**src/rtl/instruction_fetch_queue_pkg.sv**
```systemverilog
// Shared types and default widths for the instruction fetch queue.
package fetch_pkg;

    localparam int FETCH_N = 24;
    localparam int FETCH_A = 14;

    typedef enum logic [1:0] {
        IDLE  = 2'd0,
        FETCH = 2'd1,
        WAIT  = 2'd2,
        DONE  = 2'd3
    } fetch_state_t;

    typedef struct packed {
        logic [FETCH_A-1:0] pc;
        logic [FETCH_N-1:0] instr;
    } fetch_entry_t;

endpackage

```
**src/rtl/instruction_fetch_queue_if.sv**
```systemverilog
// Memory, redirect and decode-side handshake signals of the fetch controller.
interface instruction_fetch_queue_if #(
    parameter int N = fetch_pkg::FETCH_N,
    parameter int A = fetch_pkg::FETCH_A
);
    logic         start;
    logic [A-1:0] address;
    logic [N-1:0] instruction;
    logic         redirect_valid;
    logic [A-1:0] redirect_target;
    logic         out_valid;
    logic         out_ready;
    logic [N-1:0] out_instruction;
    logic [A-1:0] out_pc;
    logic         busy;

    modport slave (
        input  start, instruction, redirect_valid, redirect_target, out_ready,
        output address, out_valid, out_instruction, out_pc, busy
    );

    modport master (
        output start, instruction, redirect_valid, redirect_target, out_ready,
        input  address, out_valid, out_instruction, out_pc, busy
    );
endinterface

```
**src/rtl/instruction_fetch_queue_fetch_queue.sv**
```systemverilog
// Show-ahead FIFO holding prefetched {pc, instruction} words.
// When empty, the output holds the most recently popped word.
module fetch_queue
    import fetch_pkg::*;
#(
    parameter int WIDTH = FETCH_A + FETCH_N,
    parameter int DEPTH = 4,
    localparam int PW = $clog2(DEPTH),
    localparam int CW = $clog2(DEPTH + 1)
) (
    input  logic             clk,
    input  logic             rst,
    input  logic             i_push,
    input  logic             i_pop,
    input  logic             i_flush,
    input  logic [WIDTH-1:0] i_data,
    output logic [WIDTH-1:0] o_data,
    output logic             o_full,
    output logic             o_empty,
    output logic [CW-1:0]    o_count
);
    logic [WIDTH-1:0] r_mem [DEPTH];
    logic [PW-1:0]    r_rd_ptr;
    logic [PW-1:0]    r_wr_ptr;
    logic [CW-1:0]    r_count;
    logic [WIDTH-1:0] r_last;
    logic             w_pop;
    logic             w_push;

    assign o_full  = (r_count == CW'(DEPTH));
    assign o_empty = (r_count == '0);
    assign o_count = r_count;
    assign w_pop   = i_pop & ~o_empty;
    // A full queue still accepts a write when the head leaves in the same cycle.
    assign w_push  = i_push & ~i_flush & (~o_full | w_pop);
    assign o_data  = o_empty ? r_last : r_mem[r_rd_ptr];

    // Pointers, occupancy and last-popped word; flush drops contents but a same-cycle pop completes.
    always_ff @(posedge clk) begin
        if (rst) begin
            r_rd_ptr <= '0;
            r_wr_ptr <= '0;
            r_count  <= '0;
            r_last   <= '0;
        end else begin
            if (w_pop) begin
                r_last <= r_mem[r_rd_ptr];
            end
            if (i_flush) begin
                r_rd_ptr <= '0;
                r_wr_ptr <= '0;
                r_count  <= '0;
            end else begin
                if (w_pop) begin
                    r_rd_ptr <= r_rd_ptr + PW'(1);
                end
                if (w_push) begin
                    r_wr_ptr <= r_wr_ptr + PW'(1);
                end
                if (w_push && !w_pop) begin
                    r_count <= r_count + CW'(1);
                end else if (w_pop && !w_push) begin
                    r_count <= r_count - CW'(1);
                end
            end
        end
    end

    // Entry storage; never read while empty, so it needs no reset.
    always_ff @(posedge clk) begin
        if (w_push) begin
            r_mem[r_wr_ptr] <= i_data;
        end
    end
endmodule

```
**src/rtl/instruction_fetch_queue.sv**
```systemverilog
// Fetch controller: sequences instruction memory into a prefetch queue
// and restarts at the target on a redirect.
//   state | meaning
//   IDLE  | waiting for start, address forced to 0
//   FETCH | reading fetch_pc and pushing into the queue
//   WAIT  | queue full, holding fetch_pc until decode pops
//   DONE  | LAST_ADDR fetched, queue drains, no further pushes
module instruction_fetch_queue
    import fetch_pkg::*;
#(
    parameter int           N         = FETCH_N,
    parameter int           A         = FETCH_A,
    parameter int           DEPTH     = 4,
    parameter logic [A-1:0] LAST_ADDR = A'(14'h3FFF)
) (
    input logic                      clk,
    input logic                      rst,
    instruction_fetch_queue_if.slave bus
);
    localparam int CW = $clog2(DEPTH + 1);

    localparam logic [1:0] ST_IDLE  = IDLE;
    localparam logic [1:0] ST_FETCH = FETCH;
    localparam logic [1:0] ST_WAIT  = WAIT;
    localparam logic [1:0] ST_DONE  = DONE;

    logic [1:0]     r_state;
    logic [A-1:0]   r_fetch_pc;
    logic           w_full;
    logic           w_empty;
    logic [CW-1:0]  w_count;
    logic           w_pop;
    logic           w_push;
    logic           w_redirect;
    logic [A+N-1:0] w_head;

    assign w_pop      = bus.out_ready & ~w_empty;
    assign w_redirect = bus.redirect_valid & (r_state != ST_IDLE);
    assign w_push     = (r_state == ST_FETCH) & (~w_full | w_pop) & ~w_redirect;

    assign bus.address         = (r_state == ST_IDLE) ? '0 : r_fetch_pc;
    assign bus.busy            = (r_state == ST_FETCH) | (r_state == ST_WAIT);
    assign bus.out_valid       = ~w_empty;
    assign bus.out_pc          = w_head[A+N-1:N];
    assign bus.out_instruction = w_head[N-1:0];

    fetch_queue #(
        .WIDTH (A + N),
        .DEPTH (DEPTH)
    ) u_queue (
        .clk     (clk),
        .rst     (rst),
        .i_push  (w_push),
        .i_pop   (bus.out_ready),
        .i_flush (w_redirect),
        .i_data  ({r_fetch_pc, bus.instruction}),
        .o_data  (w_head),
        .o_full  (w_full),
        .o_empty (w_empty),
        .o_count (w_count)
    );

    // Occupancy can never exceed the queue depth.
    a_count_bound: assert property (@(posedge clk) disable iff (rst) w_count <= CW'(DEPTH));

    // State and fetch pointer; redirect outranks every other transition.
    always_ff @(posedge clk) begin
        if (rst) begin
            r_state    <= ST_IDLE;
            r_fetch_pc <= '0;
        end else if (w_redirect) begin
            r_state    <= ST_FETCH;
            r_fetch_pc <= bus.redirect_target;
        end else begin
            case (r_state)
                ST_IDLE: begin
                    if (bus.start) begin
                        r_state    <= ST_FETCH;
                        r_fetch_pc <= '0;
                    end
                end
                ST_FETCH: begin
                    if (w_push) begin
                        // Stop on the final address without stepping past it.
                        if (r_fetch_pc == LAST_ADDR) begin
                            r_state <= ST_DONE;
                        end else begin
                            r_fetch_pc <= r_fetch_pc + A'(1);
                        end
                    end else begin
                        r_state <= ST_WAIT;
                    end
                end
                ST_WAIT: begin
                    if (w_pop) begin
                        r_state <= ST_FETCH;
                    end
                end
                default: r_state <= r_state;
            endcase
        end
    end
endmodule

```
**src/flat_wrapper.sv**
```systemverilog
// flat-port wrapper written by rule: the top's interface ports become plain ports
module instruction_fetch_queue_flat import fetch_pkg::*;
#(
    parameter int           N         = FETCH_N,
    parameter int           A         = FETCH_A,
    parameter int           DEPTH     = 4,
    parameter logic [A-1:0] LAST_ADDR = A'(14'h3FFF)
)
  (clk, rst, bus_start, bus_instruction, bus_redirect_valid, bus_redirect_target, bus_out_ready, bus_address, bus_out_valid, bus_out_instruction, bus_out_pc, bus_busy);
  instruction_fetch_queue_if #(.N(N), .A(A)) bus_i ();
  input logic clk;
  input logic rst;
  input wire logic [$bits(bus_i.start)-1:0] bus_start;
  input wire logic [$bits(bus_i.instruction)-1:0] bus_instruction;
  input wire logic [$bits(bus_i.redirect_valid)-1:0] bus_redirect_valid;
  input wire logic [$bits(bus_i.redirect_target)-1:0] bus_redirect_target;
  input wire logic [$bits(bus_i.out_ready)-1:0] bus_out_ready;
  output wire logic [$bits(bus_i.address)-1:0] bus_address;
  output wire logic [$bits(bus_i.out_valid)-1:0] bus_out_valid;
  output wire logic [$bits(bus_i.out_instruction)-1:0] bus_out_instruction;
  output wire logic [$bits(bus_i.out_pc)-1:0] bus_out_pc;
  output wire logic [$bits(bus_i.busy)-1:0] bus_busy;
  assign bus_i.start = bus_start;
  assign bus_i.instruction = bus_instruction;
  assign bus_i.redirect_valid = bus_redirect_valid;
  assign bus_i.redirect_target = bus_redirect_target;
  assign bus_i.out_ready = bus_out_ready;
  assign bus_address = bus_i.address;
  assign bus_out_valid = bus_i.out_valid;
  assign bus_out_instruction = bus_i.out_instruction;
  assign bus_out_pc = bus_i.out_pc;
  assign bus_busy = bus_i.busy;
  instruction_fetch_queue #(.N(N), .A(A), .DEPTH(DEPTH), .LAST_ADDR(LAST_ADDR)) u_core (.clk(clk), .rst(rst), .bus(bus_i));
endmodule
```
**config.mk**
```make
export PLATFORM = ihp-sg13g2
export DESIGN_NAME = instruction_fetch_queue_flat
export DESIGN_NICKNAME = d
export VERILOG_FILES = /design/src/rtl/instruction_fetch_queue_pkg.sv /design/src/rtl/instruction_fetch_queue_if.sv /design/src/rtl/instruction_fetch_queue_fetch_queue.sv /design/src/rtl/instruction_fetch_queue.sv /design/src/flat_wrapper.sv
export SDC_FILE = /design/constraint.sdc
export NUM_CORES = 1
export LEC_CHECK = 0
export ABC_AREA = 1
export BUFFER_PORTS_ARGS = -buffer_cell sg13g2_buf_4
export CORE_MARGIN = 20
export CORE_UTILIZATION = 50
export CTS_CLUSTER_SIZE = 6
export DETAILED_ROUTE_END_ITERATION = 10
export PLACE_DENSITY = 0.76
export SLEW_MARGIN = 40
export SYNTH_ARGS = -nofsm -noshare
export SYNTH_HDL_FRONTEND = slang
export SYNTH_SLANG_ARGS = --single-unit
```
**constraint.sdc**
```tcl
create_clock -name clk -period 1.9 [get_ports clk]
set_input_delay 0.285 -clock clk [delete_from_list [all_inputs] [get_ports clk]]
set_output_delay 0.285 -clock clk [all_outputs]
set_load 0.005 [all_outputs]
```
* Yosys cells after proc, flatten, opt, wreduce, memory -nomap -nowiden
Memories as Yosys holds them, arrays and structs flattened. A register that Yosys moved wholly into a read port is not among the register bits.
Index checks and enable logic that the tools add are counted.
** Word-level totals
- Register bits :: 61
- RAM bits :: 152
- Bits of input ports :: 43
- Output and inout bits :: 54
- Memories kept :: 1
** Memories
- u_core.u_queue.r_mem :: words 4, width 38, read ports 1, clocked after Yosys merged registers in 1, write ports 1, line instruction_fetch_queue_fetch_queue.sv:22 : logic [WIDTH-1:0] r_mem [DEPTH];
** Operators by class
- $add $sub $neg :: 5
- Equality and inequality tests :: 12
- Muxes and demuxes :: 19
- Bitwise gates (word level) :: 11
- Reduce and logical (&&, ||, !) cells :: 15
** Operators with widths (number)
- 14-bit 2-to-1 mux :: 5
- 38-bit 2-to-1 mux :: 1
- 14-bit one-hot mux with 2 select lines :: 1
- 14-bit by 1-bit adder with 14-bit output (second input constant) :: 1
- 14-bit == test (second input constant) :: 1
- 2-bit 2-to-1 mux :: 6
- 3-bit by 2-bit inequality test with 1-bit output (second input constant) :: 4
- 4-bit AND reduction :: 3
- 1-bit AND :: 6
- 3-bit 2-to-1 mux :: 2
- 2-bit one-hot mux with 3 select lines :: 1
- 3-bit nonzero test :: 2
- 2-bit by 1-bit adder with 2-bit output (second input constant) :: 2
- 2-bit inequality test (second input constant) :: 2
- 4-bit by 3-bit inequality test with 1-bit output (second input constant) :: 1
- 2-bit nonzero test :: 2
- 4-bit nonzero test :: 1
- 3-bit by 1-bit adder with 3-bit output (second input constant) :: 1
- 3-bit == test (second input constant) :: 1
- 3-bit logical NOT :: 1
- 1-bit 2-to-1 mux :: 3
- 3-bit inequality test (second input constant) :: 1
- 1-bit inverter :: 3
- 3-bit by 1-bit subtractor with 3-bit output (second input constant) :: 1
- 7 further kinds :: 10

* Logic depth before layout (Yosys ltp)
Gate-level depths: netlist (run 1).
- Depth after elaboration :: 12
- Mapped depth :: 12
- Depth with buffers taken out :: 11

* Hierarchy
Synthesis (run 1) repeated with hierarchy kept, for this count alone.
** Second synthesis, totals
- Cells, all modules :: 1288
- Area total of the unflattened synthesis :: 19277.6 µm²
** Modules (own cells, without submodules)
- fetch_queue :: times used 1, cells an instance 1095, area an instance 17051.7 µm²
- instruction_fetch_queue :: times used 1, cells an instance 193, area an instance 2225.9 µm²

* Worst setup path after synthesis (run 1)
Ideal clock, no wire load.
- Kind :: register to register
- Start :: register u_core.r_fetch_pc[1]
- End :: register u_core.r_fetch_pc[1]
- Setup time :: 117 ps
- Arrival :: 1440 ps
- Data required time :: 1783 ps
- Slack :: 342 ps
- Cell stages (with the launch flop) :: 13
- Buffers on the path :: 1
- Period minus slack after synthesis :: 1558 ps
- Path through :: dfrbpq_1 -> nand2_2 -> nor3_2 -> nand4_1 -> nor3_2 -> nand3_1 -> nor3_2 -> nand3_1 -> nand2_2 -> buf_8 -> inv_8 -> nor2_2 -> nor2_2
** On the way
- Longest elaborated chain between the ends :: 5
** RTL lines
- from (decl) :: line instruction_fetch_queue.sv:28 : logic [A-1:0] r_fetch_pc;
- from (signal assigned) :: line instruction_fetch_queue.sv:73 : r_fetch_pc <= bus.redirect_target;
- from (signal assigned) :: line instruction_fetch_queue.sv:88 : r_fetch_pc <= r_fetch_pc + A'(1);
- 14-bit by 1-bit adder with 14-bit output :: line instruction_fetch_queue.sv:88
- 14-bit 2-to-1 mux :: line instruction_fetch_queue.sv:85 : if (r_fetch_pc == LAST_ADDR) begin
- 14-bit 2-to-1 mux :: line instruction_fetch_queue.sv:83 : if (w_push) begin
- 14-bit one-hot mux with 2 select lines :: line instruction_fetch_queue.sv:75 : case (r_state)
- 14-bit 2-to-1 mux :: line instruction_fetch_queue.sv:71 : end else if (w_redirect) begin
Parallel ways exist; a longest one is shown, timed or not. The select of a mux whose other input is x is not followed.
A chain may end at the register's enable or synchronous reset.

==> results of run 1 <==
-- final timing paths --
kind              slack [ns]                                     to
setup / recovery        0.14                 bus_out_instruction[6]
hold / removal          0.20         u_core.r_state[1]$_SDFFE_PP0P_
setup reg to reg        0.15      u_core.r_fetch_pc[9]$_SDFFE_PP0P_
hold reg to reg         0.29  u_core.u_queue.r_mem[2][20]$_DFFE_PP_
-- power by group --
| group | total, mW | switching, mW | internal (mW) |
|---|---|---|---|
| sequential | 7.86 | 0.349 | 7.51 |
| combinational | 3.68 | 2.01 | 1.67 |
| clock | 4.89 | 1.50 | 3.39 |
-- worst reg2reg max path, delay by kind of cell (launching register included) --
kind          cells  stage delay, ns
buf+inv           2            0.24
flops             1            0.23
simple gates     10            1.16
-- layout make-up --
cell class / instances / share of cell area
repair buffers: 252 / 0.106
multi-input cells: 827 / 0.288
clock inverters: 1 / 0.000221
tie cells: 215 / 0.0635
flip-flops and latches: 215 / 0.428
clock buffers: 49 / 0.0824
inverters: 138 / 0.0313
-- per-layer routing --
metal   routed length (µm)  up-vias  part of all wire
Metal5                   0        -                 0
Metal4                 593        0             0.016
Metal3               16900      122              0.46
Metal2               19000     4071              0.52
Metal1                   -     4967                 -
-- metrics by stage --
| step | setup slack (ns) | instances | instance area [µm²] | hold WS, ns |
|---|---|---|---|---|
| 2_1_floorplan | 0.342 | 1481 | 20600 | 0.268 |
| 3_3_place_gp | 0.235 | 1641 | 22500 | 0.277 |
| 3_5_place_dp | 0.113 | 1641 | 22500 | 0.281 |
| 4_1_cts | 0.00783 | 1691 | 24500 | 0.180 |
| 5_1_grt | 0.00739 | 1697 | 24600 | 0.185 |
| 6_report | 0.142 | 1697 | 24600 | 0.202 |
-- sequential cells by signal, indices dropped and copies added (netlist names), named ones only --
signal,flops
u_core.r_fetch_pc,14
u_core.u_queue.r_rd_ptr,2
u_core.u_queue.r_mem,152
u_core.u_queue.r_last,38
u_core.u_queue.r_wr_ptr,2
u_core.r_state,2
u_core.u_queue.o_count,3
-- timing repair --
item / CTS / global route
gates resized for setup: 0 / 13
hold buffers: 0 / 0
setup buffers: 0 / 6
setup endpoints to repair: 0 / 37
-- cells by family (layout without fill, tap and decap cells) --
logic type,Yosys count,in the layout,synth area share
AND/OR/NAND/NOR,376,376,0.155
other,1,215,0.000381
buffers and inverters,224,440,0.0753
AO/OA/AOI/OAI,449,449,0.215
XOR/XNOR,2,2,0.00152
flip-flops,215,215,0.553
-- cell usage in the layout (no fill, tap or decap) --
master	Yosys	layout
nand2_2	15	15
nand4_1	1	1
a21oi_1	170	170
inv_1	134	135
and2_1	2	2
inv_2	3	3
or2_1	1	1
and3_2	1	1
o21ai_1	270	270
a22oi_1	8	8
nor3_2	3	3
inv_8	1	1
buf_1	78	126
nand3_1	17	17
buf_8	1	10
tiehi	1	215
xor2_1	2	2
nand2_1	223	223
buf_2	5	26
nor2b_1	7	7
nor2_1	79	78
a21o_1	1	1
nor2_2	20	21
nor3_1	6	6
buf_16	0	40
nand2b_1	1	1
buf_4	2	99
dfrbpq_1	215	215
==> impl_metrics.toml, run 1 <==
[yosys]
yosys_most_used_dff = "dfrbpq_1"
yosys_warnings = 1
synthCells = 1267
synth.most_common_cell = "o21ai_1"
ys_seq_area_frac = 0.553
yosys.cell_types.count = 27
synthTopCellsByCount = "270 x o21ai_1, 223 x nand2_1, 215 x dfrbpq_1"
ys_ff_latch = 215
syn_area_mm2 = 0.0190
synth_area_leaders = "dfrbpq_1 55%, o21ai_1 13%, nand2_1 8.5%"
syn_area_per_cell_um2 = 15.0
synth_area_leader_cell = "dfrbpq_1"
synth_top_area_frac = 0.553

[layout]
synthToLayoutAreaGrowth_pct = 29.1
multi_input_area_mm2 = 0.00708
drive_above_1_share = 0.129
nFillCells = 1818
antenna_cells = 0
seq_area_mm2 = 0.0105
final_nets = 1737
utilization = 0.667

[floorplan]
num_rows = 50
dieWidth_um = 235
die_area_mm2 = 0.0553
initial_utilization = 0.517
ioPinCount = 97
num_tap_cells = 0
coreArea_mm2 = 0.0368
die_height_um = 235

[setup_path]
end_kind = "primary output"
cp-start-kind = "register"
critPathTopFamily = "buffers and inverters"
cp_slowest_stage_delay_ns = 0.21
critPathKind = "register to primary output"
cp_num_buf_inv = 4
crit_slowest_cell = "dfrbpq_1"
critical_path.max_fanout = 8
path_cells = "buf_2 -> buf_1 -> buf_2 -> a21oi_1 -> o21ai_1 -> nand2_1 -> a21oi_1 -> buf_4"
crit_arrival_ns = 1.47
reg2reg_from = "u_core.r_fetch_pc[1]$_SDFFE_PP0P_"
cp.depth = 8
crit_required_ns = 1.62
reg2reg_depth = 12

[grt]
globalRouteOverflowTotal = 0
grt_use_metal4 = 0.000159
metal3_usage = 0.150
top_usage_layer = "Metal2"
grt_pass1_vias = 9327
antenna_found_initial = 0
grt_max_degree = 9
grt.total_usage = 0.0879
use_metal2 = 0.207
grt_pass1_wl_um = 58400

[flow_run]
maxCapViolCount = 0

[timing]
slew_headroom = 0.891
rsz0062_at_grt = "false"
max_slew.worst_pin.slew_ns = 0.273
fmaxAchievable_mhz = 569
fin_crit_sh = 0.925
drv_fanout = 0
fin_crit_ns = 1.76
finalHoldViolCount = 0
slew_viol_final = 0
finalSetupViolCount = 0
fin_skew_ns = 0.0100
fin_setup_tns_ns = 0

[hold_path]
hold_start = "rst"
hold_depth = 4
hp-class = "primary input to register"

[clocking]
clk_pin_slew_ns = 0.02
cts_max_level = 3
clock-root-buffer = "buf_8"
cts_tree = "built"
clk_latency_ns = 0.30
numCtsBuffers = 45
clockBufferDepth = 3
cts.sinks = 215

[run_status]
status = "complete, no violations"

[route]
viasPerCell = 5.40
dr.first_iter.drc_count = 459
wl_um = 36500
wl_per_cell_um = 21.5
vias = 9160
postRouteAntennaNets = 0
first_pass_iters = 4
route.detailed.drc = 0

[placed_design]
place.gp.congestion = 0.534
port-buffer-count = 96
dp_hpwl_um = 27700

[power_and_ir_drop]
p_per_area_mw_per_mm2 = 668
leakage_nw = 925
ir_drop_mv = 10.9
finalPower_mw = 16.4
Power figures use the tool's default switching activity.
==> run 2: changes to the inputs <==
--- a/config.mk
+++ b/config.mk
@@ -12,6 +12,7 @@
 export CTS_CLUSTER_SIZE = 6
 export DETAILED_ROUTE_END_ITERATION = 10
 export PLACE_DENSITY = 0.76
+export SETUP_SLACK_MARGIN = 0.1
 export SLEW_MARGIN = 40
 export SYNTH_ARGS = -nofsm -noshare
 export SYNTH_HDL_FRONTEND = slang
==> constraint.sdc (replaced) <==
create_clock -name clk -period 1.91 [get_ports clk]
set_input_delay 0.2865 -clock clk [delete_from_list [all_inputs] [get_ports clk]]
set_output_delay 0.2865 -clock clk [all_outputs]
set_load 0.005 [all_outputs]
==> run 2 against run 1 <==
Critical endpoint is now u_core.r_fetch_pc[5]$_SDFFE_PP0P_. Cell area shrank 0.13%. Critical path depth grew 6. Combinational power is essentially flat. Global-route usage is essentially flat. Clock-buffer cell count is the same. Critical path type is now register to register. Highest routed layer unchanged. Total power shrank 0.58%. Clock power shrank 0.8%. Die area is the same. Non-clock buffer count shrank 3. Cell count shrank 0.18%.
==> impl_metrics.toml, run 2 (synthesized netlist as in run 1, its figures left out) <==
[setup_path]
critPathKind = "register to register"
crit_required_ns = 2.09
crit_slowest_cell = "dfrbpq_1"
path_cells = "nand2_2 -> nor3_2 -> nand4_1 -> nor3_2 -> nand3_1 -> buf_4 -> nor3_2 -> nand3_1 -> buf_1 -> nand2_2 -> inv_8 -> buf_1 -> nor2_2 -> nor2_2"
cp_slowest_stage_delay_ns = 0.23
critical_path.max_fanout = 5
cp-start-kind = "register"
crit_arrival_ns = 1.89
crit_top_cell = "nor3_2"
end_kind = "register"

[layout]
utilization = 0.667
layout_commonest_cell = "o21ai_1"
final_area_mm2 = 0.0246
final_nets = 1734
nFillCells = 1807
antenna_cells = 0
synthToLayoutAreaGrowth_pct = 28.9
reg_top3 = "u_core.u_queue.r_mem: 152 flops, u_core.u_queue.r_last: 38 flops, u_core.r_fetch_pc: 14 flops"
largest_reg_flops = 152
largest_register = "u_core.u_queue.r_mem"
final_cell_mix = "270 x o21ai_1, 222 x nand2_1, 215 x tiehi"
drive_above_1_share = 0.128

[route]
dr.first_iter.drc_count = 510
viasPerCell = 5.44
wl_um = 36900
route.detailed.drc = 0
postRouteAntennaNets = 0
wl_per_cell_um = 21.8
first_pass_iters = 4
vias = 9207

[floorplan]
die_area_mm2 = 0.0553
num_tap_cells = 0
num_rows = 50
ioPinCount = 97
dieWidth_um = 235
die_height_um = 235
coreArea_mm2 = 0.0368
initial_utilization = 0.517

[hold_path]
hp-class = "primary input to register"

[placed_design]
port-buffer-count = 96
dp_hpwl_um = 27600
place.gp.congestion = 0.532
post-place-ws_ns = 0.146
placed_area_mm2 = 0.0224

[clocking]
clock-root-buffer = "buf_8"
clk_pin_slew_ns = 0.02
cts_max_level = 3
cts.sinks = 215
cts_tree = "built"
clockBufferDepth = 3
numCtsBuffers = 45
clk_latency_ns = 0.30

[timing]
slew_viol_final = 0
hold_ws_ns = 0.211
setup_ws_ns = 0.197
finalSetupViolCount = 0
finalHoldViolCount = 0
fin_skew_ns = 0.00788
rsz0062_at_grt = "true"
max_slew.worst_pin.slew_ns = 0.313
fmaxAchievable_mhz = 584
fin_crit_ns = 1.71
slew_headroom = 0.875
fin_crit_sh = 0.897
fin_setup_tns_ns = 0
drv_fanout = 0

[power_and_ir_drop]
p_per_area_mw_per_mm2 = 665
ir_drop_mv = 22.8
leakage_nw = 928

[flow_run]
maxCapViolCount = 0

[grt]
grt_pass1_vias = 9268
grt.total_usage = 0.0883
grt_pass1_wl_um = 58600
antenna_found_initial = 0
globalRouteOverflowTotal = 0
grt_max_degree = 9

[run_status]
status = "complete, no violations"
==> run 2: cell count changes in the layout (fill, tap and decap cells not counted) <==
cell and change:
buf_2 -8, buf_1 +5, dfrbpq_1 -2, dfrbpq_2 +2, inv_1 -2, buf_4 +1, buf_8 -1, inv_2 +1
inv_4 +1, nand2_1 -1, nand2_2 +1
==> run 2: cell type report <==
| type | instances | area, µm² | area share |
|---|---|---|---|
| inverter | 138 | 777 | 0.0316 |
| clock inverter | 1 | 5.44 | 0.000222 |
| timing repair buffer | 249 | 2570 | 0.104 |
| multi-input combinational | 827 | 7080 | 0.288 |
| sequential | 215 | 10500 | 0.429 |
| tie | 215 | 1560 | 0.0636 |
| clock buffer | 49 | 2030 | 0.0825 |
==> run 2: routing by layer <==
layer	vias to the layer above	global-route usage	routed length (µm)	share of wire
Metal5	-	0	0	0
Metal4	0	0.00103	777	0.021
Metal3	152	0.143	16700	0.45
Metal2	4095	0.217	19400	0.53
Metal1	4960	-	-	-
==> run 2: power breakdown <==
| part | internal (mW) | switching [mW] |
|---|---|---|
| clock | 3.37 | 1.48 |
| combinational | 1.65 | 2.00 |
| sequential | 7.48 | 0.360 |
| total | 12.5 | 3.84 |
==> run 2: critical path: cells and delay by family, from the launching register on <==
family | cells | cell delay, ns
buffers and inverters | 4 | 0.38
DFF | 1 | 0.23
and+or+nand+nor | 10 | 0.98
==> run 2: final timing paths <==
path	start	end	slack (ns)	cells after the start
hold / removal	rst	u_core.r_state[1]$_SDFFE_PP0P_	0.21	4
setup reg to reg	u_core.r_fetch_pc[1]$_SDFFE_PP0P_	u_core.r_fetch_pc[5]$_SDFFE_PP0P_	0.20	14
hold reg to reg	u_core.u_queue.r_mem[2][3]$_DFFE_PP_	u_core.u_queue.r_mem[2][3]$_DFFE_PP_	0.29	2
setup / recovery	u_core.r_fetch_pc[1]$_SDFFE_PP0P_	u_core.r_fetch_pc[5]$_SDFFE_PP0P_	0.20	14
==> run 2: what timing repair did <==
| action | in CTS | in global routing |
|---|---|---|
| endpoints found under the setup margin | 21 | 49 |
| gates resized for setup | 5 | 15 |
| setup buffers | 0 | 3 |
| hold buffers | 0 | 0 |
| pin swaps | 0 | 2 |
| endpoints found under the hold margin | 0 | 0 |
==> run 2: per-stage QoR <==
step / std cells / power, mW
2_1_floorplan: 1481 / 9.68
3_3_place_gp: 1641 / 11.4
3_5_place_dp: 1641 / 11.5
4_1_cts: 1691 / 16.4
5_1_grt: 1694 / 17.1
6_report: 1694 / 16.3
